$ cat config.mk
export PLATFORM = ihp-sg13g2
export DESIGN_NAME = mem_port_arbiter
export DESIGN_NICKNAME = d
export VERILOG_FILES = /design/src/rtl/mem_port_arbiter.sv
export SDC_FILE = /design/constraint.sdc
export NUM_CORES = 1
export LEC_CHECK = 0
export ABC_CLOCK_PERIOD_IN_PS = 1350
export BUFFER_PORTS_ARGS = -buffer_cell sg13g2_buf_2
export CAP_MARGIN = 20
export CORE_UTILIZATION = 50
export CTS_BUF_LIST = sg13g2_buf_8
export DETAILED_ROUTE_END_ITERATION = 8
export HOLD_SLACK_MARGIN = 0.15
export PLACE_DENSITY = 0.87
export SLEW_MARGIN = 40
export SYNTH_ARGS = -nofsm -noshare
export SYNTH_HDL_FRONTEND = slang
export SYNTH_SLANG_ARGS = --single-unit
$ cat constraint.sdc
create_clock -name clock -period 1.35 [get_ports clock]
set_input_delay 0.27 -clock clock [delete_from_list [all_inputs] [get_ports clock]]
set_output_delay 0.27 -clock clock [all_outputs]
set_load 0.01 [all_outputs]
$ cat src/rtl/mem_port_arbiter.sv
// Shares one single-ported, fixed-latency word memory between an
// instruction-fetch port and a load/store data port. Accesses are serialised,
// read data is registered and returned with a one-cycle ready pulse, and a
// streak counter bounds consecutive data grants so fetch cannot starve.
module mem_port_arbiter #(
    parameter int ADDR_W       = 8,
    parameter int MEM_LAT      = 1,
    parameter int MAX_D_STREAK = 4
) (
    input  logic              clock,
    input  logic              reset,
    input  logic              if_req,
    input  logic [31:0]       if_addr,
    output logic [31:0]       if_rdata,
    output logic              if_ready,
    input  logic              d_rd,
    input  logic              d_wr,
    input  logic [31:0]       d_addr,
    input  logic [31:0]       d_wdata,
    output logic [31:0]       d_rdata,
    output logic              d_ready,
    output logic              mem_en,
    output logic              mem_we,
    output logic [ADDR_W-1:0] mem_addr,
    output logic [31:0]       mem_wdata,
    input  logic [31:0]       mem_rdata,
    output logic              err
);

    typedef enum logic [1:0] {
        IDLE   = 2'd0,
        BUSY_I = 2'd1,
        BUSY_D = 2'd2,
        DONE   = 2'd3
    } state_t;

    state_t              state_q, state_d;
    logic [3:0]          cnt_q, cnt_d;
    logic [3:0]          streak_q, streak_d;
    logic                is_load_q, is_load_d;
    logic                mem_en_q, mem_en_d;
    logic                mem_we_q, mem_we_d;
    logic [ADDR_W-1:0]   mem_addr_q, mem_addr_d;
    logic [31:0]         mem_wdata_q, mem_wdata_d;
    logic [31:0]         if_rdata_q, if_rdata_d;
    logic [31:0]         d_rdata_q, d_rdata_d;
    logic                if_ready_q, if_ready_d;
    logic                d_ready_q, d_ready_d;
    logic                err_q, err_d;

    logic                dreq;
    logic                d_grant;

    // Word-address bits outside the memory range and the fetch byte offset
    // are deliberately dropped (wrap-around, silent alignment).
    logic                unused_addr_bits;
    assign unused_addr_bits = ^{if_addr[31:ADDR_W+2], if_addr[1:0], d_addr[31:ADDR_W+2]};

    assign dreq    = d_rd | d_wr;
    // Data wins unless a fetch is waiting and data has already had its streak.
    assign d_grant = dreq && (!if_req || (streak_q < 4'(MAX_D_STREAK)));

    // Next-state, grant and capture logic; pulses default low every cycle.
    always_comb begin
        state_d     = state_q;
        cnt_d       = cnt_q;
        streak_d    = streak_q;
        is_load_d   = is_load_q;
        mem_en_d    = 1'b0;
        mem_we_d    = mem_we_q;
        mem_addr_d  = mem_addr_q;
        mem_wdata_d = mem_wdata_q;
        if_rdata_d  = if_rdata_q;
        d_rdata_d   = d_rdata_q;
        if_ready_d  = 1'b0;
        d_ready_d   = 1'b0;
        err_d       = err_q;

        case (state_q)
            IDLE: begin
                if (d_grant) begin
                    state_d     = BUSY_D;
                    cnt_d       = 4'(MEM_LAT);
                    mem_en_d    = 1'b1;
                    // Simultaneous rd+wr is resolved as a store.
                    mem_we_d    = d_wr;
                    is_load_d   = !d_wr;
                    mem_addr_d  = d_addr[ADDR_W+1:2];
                    mem_wdata_d = d_wdata;
                    if (if_req) begin
                        streak_d = (streak_q == 4'd15) ? 4'd15 : streak_q + 4'd1;
                    end else begin
                        streak_d = 4'd0;
                    end
                    if ((d_rd && d_wr) || (d_addr[1:0] != 2'b00)) begin
                        err_d = 1'b1;
                    end
                end else if (if_req) begin
                    state_d     = BUSY_I;
                    cnt_d       = 4'(MEM_LAT);
                    mem_en_d    = 1'b1;
                    mem_we_d    = 1'b0;
                    is_load_d   = 1'b0;
                    mem_addr_d  = if_addr[ADDR_W+1:2];
                    mem_wdata_d = 32'd0;
                    streak_d    = 4'd0;
                end
            end
            BUSY_I, BUSY_D: begin
                // Counter reaches zero in the cycle mem_rdata is valid.
                if (cnt_q == 4'd0) begin
                    state_d = DONE;
                    if (state_q == BUSY_I) begin
                        if_rdata_d = mem_rdata;
                        if_ready_d = 1'b1;
                    end else begin
                        if (is_load_q) begin
                            d_rdata_d = mem_rdata;
                        end
                        d_ready_d = 1'b1;
                    end
                end else begin
                    cnt_d = cnt_q - 4'd1;
                end
            end
            DONE: begin
                // Requesters update after ready, so no arbitration here.
                state_d = IDLE;
            end
            default: begin
                state_d = IDLE;
            end
        endcase
    end

    // State and output registers; reset aborts any in-flight access.
    always_ff @(posedge clock) begin
        if (reset) begin
            state_q     <= IDLE;
            cnt_q       <= 4'd0;
            streak_q    <= 4'd0;
            is_load_q   <= 1'b0;
            mem_en_q    <= 1'b0;
            mem_we_q    <= 1'b0;
            mem_addr_q  <= '0;
            mem_wdata_q <= 32'd0;
            if_rdata_q  <= 32'd0;
            d_rdata_q   <= 32'd0;
            if_ready_q  <= 1'b0;
            d_ready_q   <= 1'b0;
            err_q       <= 1'b0;
        end else begin
            state_q     <= state_d;
            cnt_q       <= cnt_d;
            streak_q    <= streak_d;
            is_load_q   <= is_load_d;
            mem_en_q    <= mem_en_d;
            mem_we_q    <= mem_we_d;
            mem_addr_q  <= mem_addr_d;
            mem_wdata_q <= mem_wdata_d;
            if_rdata_q  <= if_rdata_d;
            d_rdata_q   <= d_rdata_d;
            if_ready_q  <= if_ready_d;
            d_ready_q   <= d_ready_d;
            err_q       <= err_d;
        end
    end

    assign if_rdata  = if_rdata_q;
    assign if_ready  = if_ready_q;
    assign d_rdata   = d_rdata_q;
    assign d_ready   = d_ready_q;
    assign mem_en    = mem_en_q;
    assign mem_we    = mem_we_q;
    assign mem_addr  = mem_addr_q;
    assign mem_wdata = mem_wdata_q;
    assign err       = err_q;

endmodule

After elaboration in Yosys (flattened, before gate mapping)
Cells that the tools add are included.
{"block": "op_classes", "n_addsub": 2, "n_lt_le_gt_ge": 1, "eq_ne": 7, "muxes": 23, "bitwise": 5, "n_reduce_logical": 20}
{"operator": "2-to-1 mux 32 bit", "n": 2}
{"operator": "2-to-1 mux 4 bit", "n": 7}
{"operator": "2-to-1 mux 8 bit", "n": 2}
{"operator": "AND reduction 3 bit", "n": 3}
{"operator": "one-hot mux 4 bit (2 select lines)", "n": 1}
{"operator": "2-to-1 mux 1 bit", "n": 7}
{"operator": "2-to-1 mux 2 bit", "n": 3}
{"operator": "one-hot mux 2 bit (3 select lines)", "n": 1}
{"operator": "nonzero test 2 bit", "n": 3}
{"operator": "adder 4 x 1 -> 4 bit (second input constant)", "n": 1}
{"operator": "equality test 2 bit (second input constant)", "n": 2}
{"operator": "equality test 4 bit (second input constant)", "n": 1}
{"operator": "logical NOT 4 bit", "n": 1}
{"operator": "< comparator 4 x 3 -> 1 bit (second input constant)", "n": 1}
{"operator": "inequality test 2 bit (second input constant)", "n": 2}
{"operator": "inverter 1 bit", "n": 4}
{"operator": "AND reduction 2 bit", "n": 2}
{"operator": "AND reduction 4 bit", "n": 1}
{"operator": "OR reduction 2 bit", "n": 2}
{"operator": "subtractor 4 x 1 -> 4 bit (second input constant)", "n": 1}
{"operator": "inequality test 3 bit (second input constant)", "n": 1}
{"operator": "OR reduction 3 bit", "n": 1}
{"operator": "equality test 2 x 1 -> 1 bit (second input constant)", "n": 1}
{"operator": "logical AND 1 bit", "n": 2}
{"operator": "other kinds (4)", "n": 6}
{"block": "totals", "register_bits": 120, "input_bits": 133, "output_inout_bits": 109, "wordCells": 71}

Longest topological paths before layout
Gate-level depths: netlist of the first run.
{"block": "depth", "depth_word": 5, "depth_mapped": 7, "mapped_depth_nobuf": 4}

Worst setup path before layout of the first run
OpenSTA, ideal clock, no wires.
{"block": "synth_path", "path_type": "reg-to-reg", "from": "register cnt_q[1]", "to": "register d_rdata_q[10], in the netlist d_rdata[10]", "setup_ns": 0.128, "t_arrival_ns": 0.889, "t_required_ns": 1.222, "setup_slack_ns": 0.333, "path_stages_with_launch": 7, "period_less_slack_ns": 1.017, "path_cell_list": "dfrbpq_1 nor4_2 and4_1 buf_8 buf_16 nand2_2 a21oi_2"}
{"block": "synth_via", "elab_chain_len": 2}
{"item": "start: declaration", "line_no": "38", "source": "logic [3:0] cnt_q, cnt_d;"}
{"item": "start signal: assignment", "line_no": "154", "source": "cnt_q <= cnt_d;"}
{"item": "logical NOT 4 bit", "line_no": "111", "source": "if (cnt_q == 4'd0) begin"}
{"item": "AND reduction 4 bit (no line)"}
{"item": "end signal: assignment", "line_no": "162", "source": "d_rdata_q <= d_rdata_d;"}
{"item": "end: declaration", "line_no": "46", "source": "logic [31:0] d_rdata_q, d_rdata_d;"}
Every way passes these cells.
A chain may end at the register's enable or synchronous reset.

Worst setup path after layout of the first run
{"block": "layout_path", "from": "register cnt_q[1]", "to": "register if_rdata_q[10], in the netlist if_rdata[10]"}
{"block": "layout_via", "elab_chain_len": 2}
{"item": "logical NOT 4 bit", "line_no": "111"}
{"item": "AND reduction 3 bit (no line)"}
{"item": "end signal: assignment", "line_no": "161", "source": "if_rdata_q <= if_rdata_d;"}
{"item": "end: declaration", "line_no": "45", "source": "logic [31:0] if_rdata_q, if_rdata_d;"}
Every way passes these cells.

==> impl_metrics.toml, run 1 <==
[outcome]
status = "finished, violations left"
violations = "fanout limit"

[layout]
diodes = 0
layout_common_cells = "buf_2 (203), nand2_1 (137), dfrbpq_1 (119), tiehi (119), a21oi_1 (98)"
final_common_cell = "buf_2"
n_fill_cell = 878
final_nets = 1121
final_util_pct = 72.63
syn2layout_area_growth_pct = 42.16
drive_above_1_share_pct = 32.56
stdcell_area_um2 = 14430
final_cells = 995

[placed_design]
gp_congestion = 0.5843
dp_cells = 905
port_buffers = 195
place_hpwl_um = 18150
place_ws_ps = 60.46
dpl_cell_area_um2 = 12720

[route]
drtIter0Drc = 284
vias = 5227
dr.pass1.iters = 4
via_per_inst = 5.253
ant_nets = 0
detail_route.wl_per_cell_um = 25.53
drc = 0
wirelength_um = 25400

[synthesis]
synth_simple_gate_area_share_pct = 19.32
synth.distinct_cells = 31
syn_avg_cell_area_um2 = 17.94
muxShareOfSynthArea_pct = 0
synth_warnings = 1
syn_area_um2 = 10150
synth-compound-area-share_pct = 14.87
yosysTopAreaCell = "dfrbpq_1"
yosysSeqAreaShare_pct = 57.43
synthCells = 566
synth_comb_area_leader = "simple AND/OR/NAND/NOR gates"
synth-seq-cells = 119
yosys.area.top_type_share_pct = 57.43
synth_xor_xnor_area_share_pct = 0.2860
synth.area.top_cells = "dfrbpq_1 (57%), nand2_1 (9.8%), a21oi_1 (8.8%)"

[worst_setup_path]
required_ps = 1490
rr_worst_depth = 6
cp_slowest_cell = "dfrbpq_1"
cpPeakStageDelay_ps = 220
crit_start = "cnt_q[1]"
r2r_slack_ps = 110
worstPathArrival_ps = 1380
path_cells = "nor4_2, buf_1, and2_2, buf_1, nand2_1, a21oi_1"
path_depth = 6
cp_max_fo = 8
cp-endpoint = "if_rdata[10]"
crit_top_cell = "buf_1"
path_delay_family = "simple AND/OR/NAND/NOR gates"
endpoint_kind = "register"
worstReg2RegEnd = "if_rdata[10]"
crit_type = "register to register"
critPathBufInv = 2
r2r-start = "cnt_q[1]"
start_kind = "register"

[pwr]
finalPower_mw = 10.10
power_density_nw_per_um2 = 699.7
p_leak_nw = 451.3
switching_share_pct = 19.05
p_switching_mw = 1.924
p_int_mw = 8.173
vdd_ir_drop_max_v = 0.009330
clockPowerShare_pct = 39.1
comb_power_share_pct = 9.8
seq_power_share_pct = 51.1

[die]
die_y_um = 177.5
taps = 0
coreArea_um2 = 19870
fp-row-count = 37
initial_core_util_pct = 51.09
ios = 242
design.die.area_um2 = 31500
die_x_um = 177.5

[clock_network]
h-tree-depth = 5
clk_path_buf_depth = 3
insertion_delay_ps = 290
cts_made_buffers = 49
root_buffer = "buf_8"
cts_num_sinks = 119
clk_pin_slew_ps = 30
tritoncts = "built"

[sta]
final_hold_viol_count = 0
finalSetupViolCount = 0
period_share_pct = 91.93
skew_ps = 8.938
min_period_ps = 1241
fmax_mhz = 805.7
relSlewSlack_pct = 89.79
slew_violations = 0
whs_ps = 161.4
worst_slew_pin_slew_ps = 255.9
setup_tns_ps = 0
rsz0062_at_grt = "no"
fanout_violations = 1
finalWorstSetupSlack_ps = 108.9

[hold_path]
min_path_type = "primary input to register"

[job]
maxCapViolCount = 0

[global_route]
antenna_found_initial = 0
grt_pass1_vias = 5417
grt_overflow = 0
grt_pass1_wl_um = 37820
grt_usage_pct = 10.57
grt_max_degree = 17
cell type report:
class / instances / area, um2 / share of cell area [%]
tie: 119 / 863.7 / 5.984
timing repair buffer: 302 / 2961 / 20.52
multi-input combinational: 384 / 3502 / 24.26
clock inverter: 9 / 48.99 / 0.3395
clock buffer: 49 / 1156 / 8.009
inverter: 13 / 70.76 / 0.4903
sequential: 119 / 5830 / 40.39
metal layers:
| layer | up-vias | wire [um] | global-route usage, % |
|---|---|---|---|
| Metal1 | 2716 | - | - |
| Metal3 | 119 | 11080 | 16.49 |
| Metal4 | 0 | 579 | 0.1867 |
| Metal5 | - | 0 | 0 |
| Metal2 | 2392 | 13740 | 26.72 |
sequential cells by signal (all words and copies together) (netlist names):
signal / cells
cnt_q: 4
d_rdata: 32
d_ready: 1
err: 1
if_rdata: 32
if_ready: 1
is_load_q: 1
mem_addr: 8
mem_en: 1
mem_wdata: 32
mem_we: 1
state_q: 2
streak_q: 3
power groups by stage:
stage | Clock [mW] | Combinational, mW | Sequential [mW]
floorplan | 0 | 0.514 | 5.21
global placement | 0 | 0.890 | 5.18
detailed placement | 0 | 0.906 | 5.19
CTS | 3.95 | 0.959 | 5.15
global route | 4.16 | 1.08 | 5.17
finish | 3.95 | 0.989 | 5.16
logic make-up after synthesis:
group | Yosys count
other cells | 1
compound gates | 146
xor+xnor | 2
buf+inv | 62
simple gates | 236
flops | 119
synth_stat cells:
library cell  instances
nand2b_1              2
and2_1                3
nor2_1               10
a21oi_2              30
dfrbpq_1            119
buf_4                10
buf_1                13
xor2_1                1
tiehi                 1
nand2_2              30
a221oi_1              2
nand3b_1              1
a21o_1                2
nand4_1               3
a22oi_1               2
or2_1                 2
nor3_1                4
nand3_1              37
nand2_1             137
nor4_2                1
buf_2                12
and4_1                1
nor2_2                1
xnor2_1               1
nor4_1                2
buf_8                11
buf_16                3
o21ai_1              12
inv_1                13
a21oi_1              98
nor2b_1               2
tightest hold or removal path: stages:
cell     delay, ps
buf_2           60
nand2_2         30
a21oi_2         50
worst min path at each step:
stage,cells past startpoint,end,startpoint,slack (ps)
after CTS,3,d_rdata[15],mem_rdata[15],150
after global placement,2,err,err,280
after floorplan,2,is_load_q,is_load_q,280
after global routing,3,d_rdata[15],mem_rdata[15],150
after detailed placement,2,mem_wdata[7],mem_wdata[7],290
final,3,d_rdata[15],mem_rdata[15],160
timing repair:
action	CTS	global route
hold buffers	26	4
endpoints found under the hold margin	28	4
setup endpoints to repair	0	37
gates resized for setup	0	2
setup buffers	0	2
No activity file was read; power rests on OpenSTA's default activity.
==> inputs of run 2 (changes only) <==
--- a/config.mk
+++ b/config.mk
@@ -5,14 +5,14 @@
 export SDC_FILE = /design/constraint.sdc
 export NUM_CORES = 1
 export LEC_CHECK = 0
-export ABC_CLOCK_PERIOD_IN_PS = 1350
+export ABC_CLOCK_PERIOD_IN_PS = 1100
 export BUFFER_PORTS_ARGS = -buffer_cell sg13g2_buf_2
 export CAP_MARGIN = 20
-export CORE_UTILIZATION = 50
+export CORE_UTILIZATION = 46
 export CTS_BUF_LIST = sg13g2_buf_8
 export DETAILED_ROUTE_END_ITERATION = 8
 export HOLD_SLACK_MARGIN = 0.15
-export PLACE_DENSITY = 0.87
+export PLACE_DENSITY = 0.84
 export SLEW_MARGIN = 40
 export SYNTH_ARGS = -nofsm -noshare
 export SYNTH_HDL_FRONTEND = slang
==> constraint.sdc (replaced) <==
create_clock -name clock -period 1.1 [get_ports clock]
set_input_delay 0.22 -clock clock [delete_from_list [all_inputs] [get_ports clock]]
set_output_delay 0.22 -clock clock [all_outputs]
set_load 0.01 [all_outputs]
==> impl_metrics.toml, run 2 (synthesized netlist as in run 1, its figures left out) <==
[sta]
skew_ps = 10.10
worst_slew_pin_slew_ps = 200.4
finalSetupViolCount = 1
setup_tns_ps = -4.194
finalWorstSetupSlack_ps = -4.194
rsz0062_at_grt = "yes"
final_hold_viol_count = 0
min_period_ps = 1104
fanout_violations = 1
fmax_mhz = 905.6
slew_violations = 0
relSlewSlack_pct = 92.01
period_share_pct = 100.4

[hold_path]
min_path_cells = 5
min_path_type = "primary input to register"
hold_end = "mem_addr[0]"
min_from = "if_addr[2]"

[worst_setup_path]
cp_slowest_cell = "nor4_2"
cpPeakStageDelay_ps = 210
cp_max_fo = 8
r2r-start = "cnt_q[1]"
worstReg2RegEnd = "if_rdata[4]"
crit_start = "cnt_q[1]"
endpoint_kind = "register"
worstPathArrival_ps = 1280
r2r_slack_ps = -4
path_cells = "nor4_2, buf_2, and2_2, buf_8, buf_2, nand2_1, a21oi_1"
rr_worst_depth = 7
crit_top_cell = "buf_2"
required_ps = 1270
crit_type = "register to register"
start_kind = "register"

[clock_network]
clk_path_buf_depth = 3
cts_made_buffers = 49
clk_pin_slew_ps = 30
root_buffer = "buf_8"
cts_num_sinks = 119
tritoncts = "built"
insertion_delay_ps = 310
h-tree-depth = 5

[layout]
final_common_cell = "buf_2"
seq_area_um2 = 5831
n_fill_cell = 818
syn2layout_area_growth_pct = 57.95
layout_common_cells = "buf_2 (210), tiehi (119), dfrbpq_1 (118), nand2_1 (113), a21oi_1 (77)"
drive_above_1_share_pct = 37.64
stdcell_area_um2 = 16030
multiInputGateArea_um2 = 3709
diodes = 0
final_nets = 1194

[pwr]
p_leak_nw = 484.0
power_density_nw_per_um2 = 800.0
vdd_ir_drop_max_v = 0.008911

[placed_design]
gp_congestion = 0.5907
place_hpwl_um = 18480
dpl_cell_area_um2 = 13120
port_buffers = 195

[die]
coreArea_um2 = 21240
design.die.area_um2 = 33690
taps = 0
fp-row-count = 38
ios = 242
die_x_um = 183.6
initial_core_util_pct = 47.80
die_y_um = 183.6

[global_route]
grt_pass1_vias = 5829
antenna_found_initial = 0
grt_usage_pct = 11.40
grt_overflow = 0
grt_max_degree = 17
grt_pass1_wl_um = 42670

[job]
maxCapViolCount = 0

[outcome]
violations = "fanout limit, setup timing"
status = "finished, violations left"

[route]
drtIter0Drc = 510
vias = 5949
drc = 0
wirelength_um = 30840
drt-metal2-wl_um = 16230
via_per_inst = 5.570
metal3WireLength_um = 12170
dr.pass1.iters = 5
metal4_length_um = 2393
detail_route.wl_per_cell_um = 28.87
ant_nets = 0
## run 2: cell count changes in the layout (fill, tap and decap cells not counted), sizes merged
cell	previous run	this run
buf	321	351
dlygate4sd3	30	73
## run 2: repair_timing
action	in CTS	in global routing
gates resized for setup	6	64
hold endpoints to repair	104	2
hold buffers	72	1
endpoints found under the setup margin	32	78
pin swaps	2	16
setup buffers	2	9
## run 2: worst max-delay path by stage
stage | end | depth (start not counted)
final | if_rdata[4] | 7
after global placement | if_rdata[18] | 7
after CTS | if_rdata[11] | 7
after global routing | if_rdata[4] | 7
after floorplan | d_rdata[10] | 6
after detailed placement | if_rdata[17] | 7
## run 2: cell type report
cell class	count	share of cell area (%)
Clock buffer	49	7.208
Timing Repair Buffer	375	27.16
Clock inverter	9	0.3055
Tie cell	119	5.386
Multi-Input combinational cell	384	23.13
Inverter	13	0.4413
Sequential cell	119	36.37
## run 2: where the power goes
| part | switching (mW) | total [mW] | internal (mW) |
|---|---|---|---|
| Sequential | 0.104 | 6.33 | 6.22 |
| Combinational | 0.807 | 1.59 | 0.785 |
| Clock | 1.63 | 4.91 | 3.28 |
| Total | 2.54 | 12.8 | 10.3 |
## run 2: critical path: cells and delay by family, from the launching register on
family | cells | cell delay (ps)
compound gates | 1 | 70
buf+inv | 3 | 330
simple gates | 3 | 400
flops | 1 | 180
## run 2: metrics by stage
stage	setup slack [ps]	util [%]	cells	hold slack (ps)	power, mW
2_1_floorplan	83.11	-	684	281.6	7.023
3_3_place_gp	-11.19	61.80	926	277.6	7.572
3_5_place_dp	-42.96	61.80	926	284.7	7.602
4_1_cts	-2.402	73.23	1058	94.86	12.59
5_1_grt	-78.54	75.50	1068	155.9	13.22
6_report	-4.194	75.50	1068	174.7	12.83
## run 2: routing by layer
metal / vias to the layer above / track usage (%) / share of wire [%]
Metal5: - / 0 / 0.13
Metal4: 8 / 0.6525 / 7.8
Metal3: 314 / 16.55 / 39
Metal2: 2758 / 29.96 / 53
Metal1: 2869 / - / -
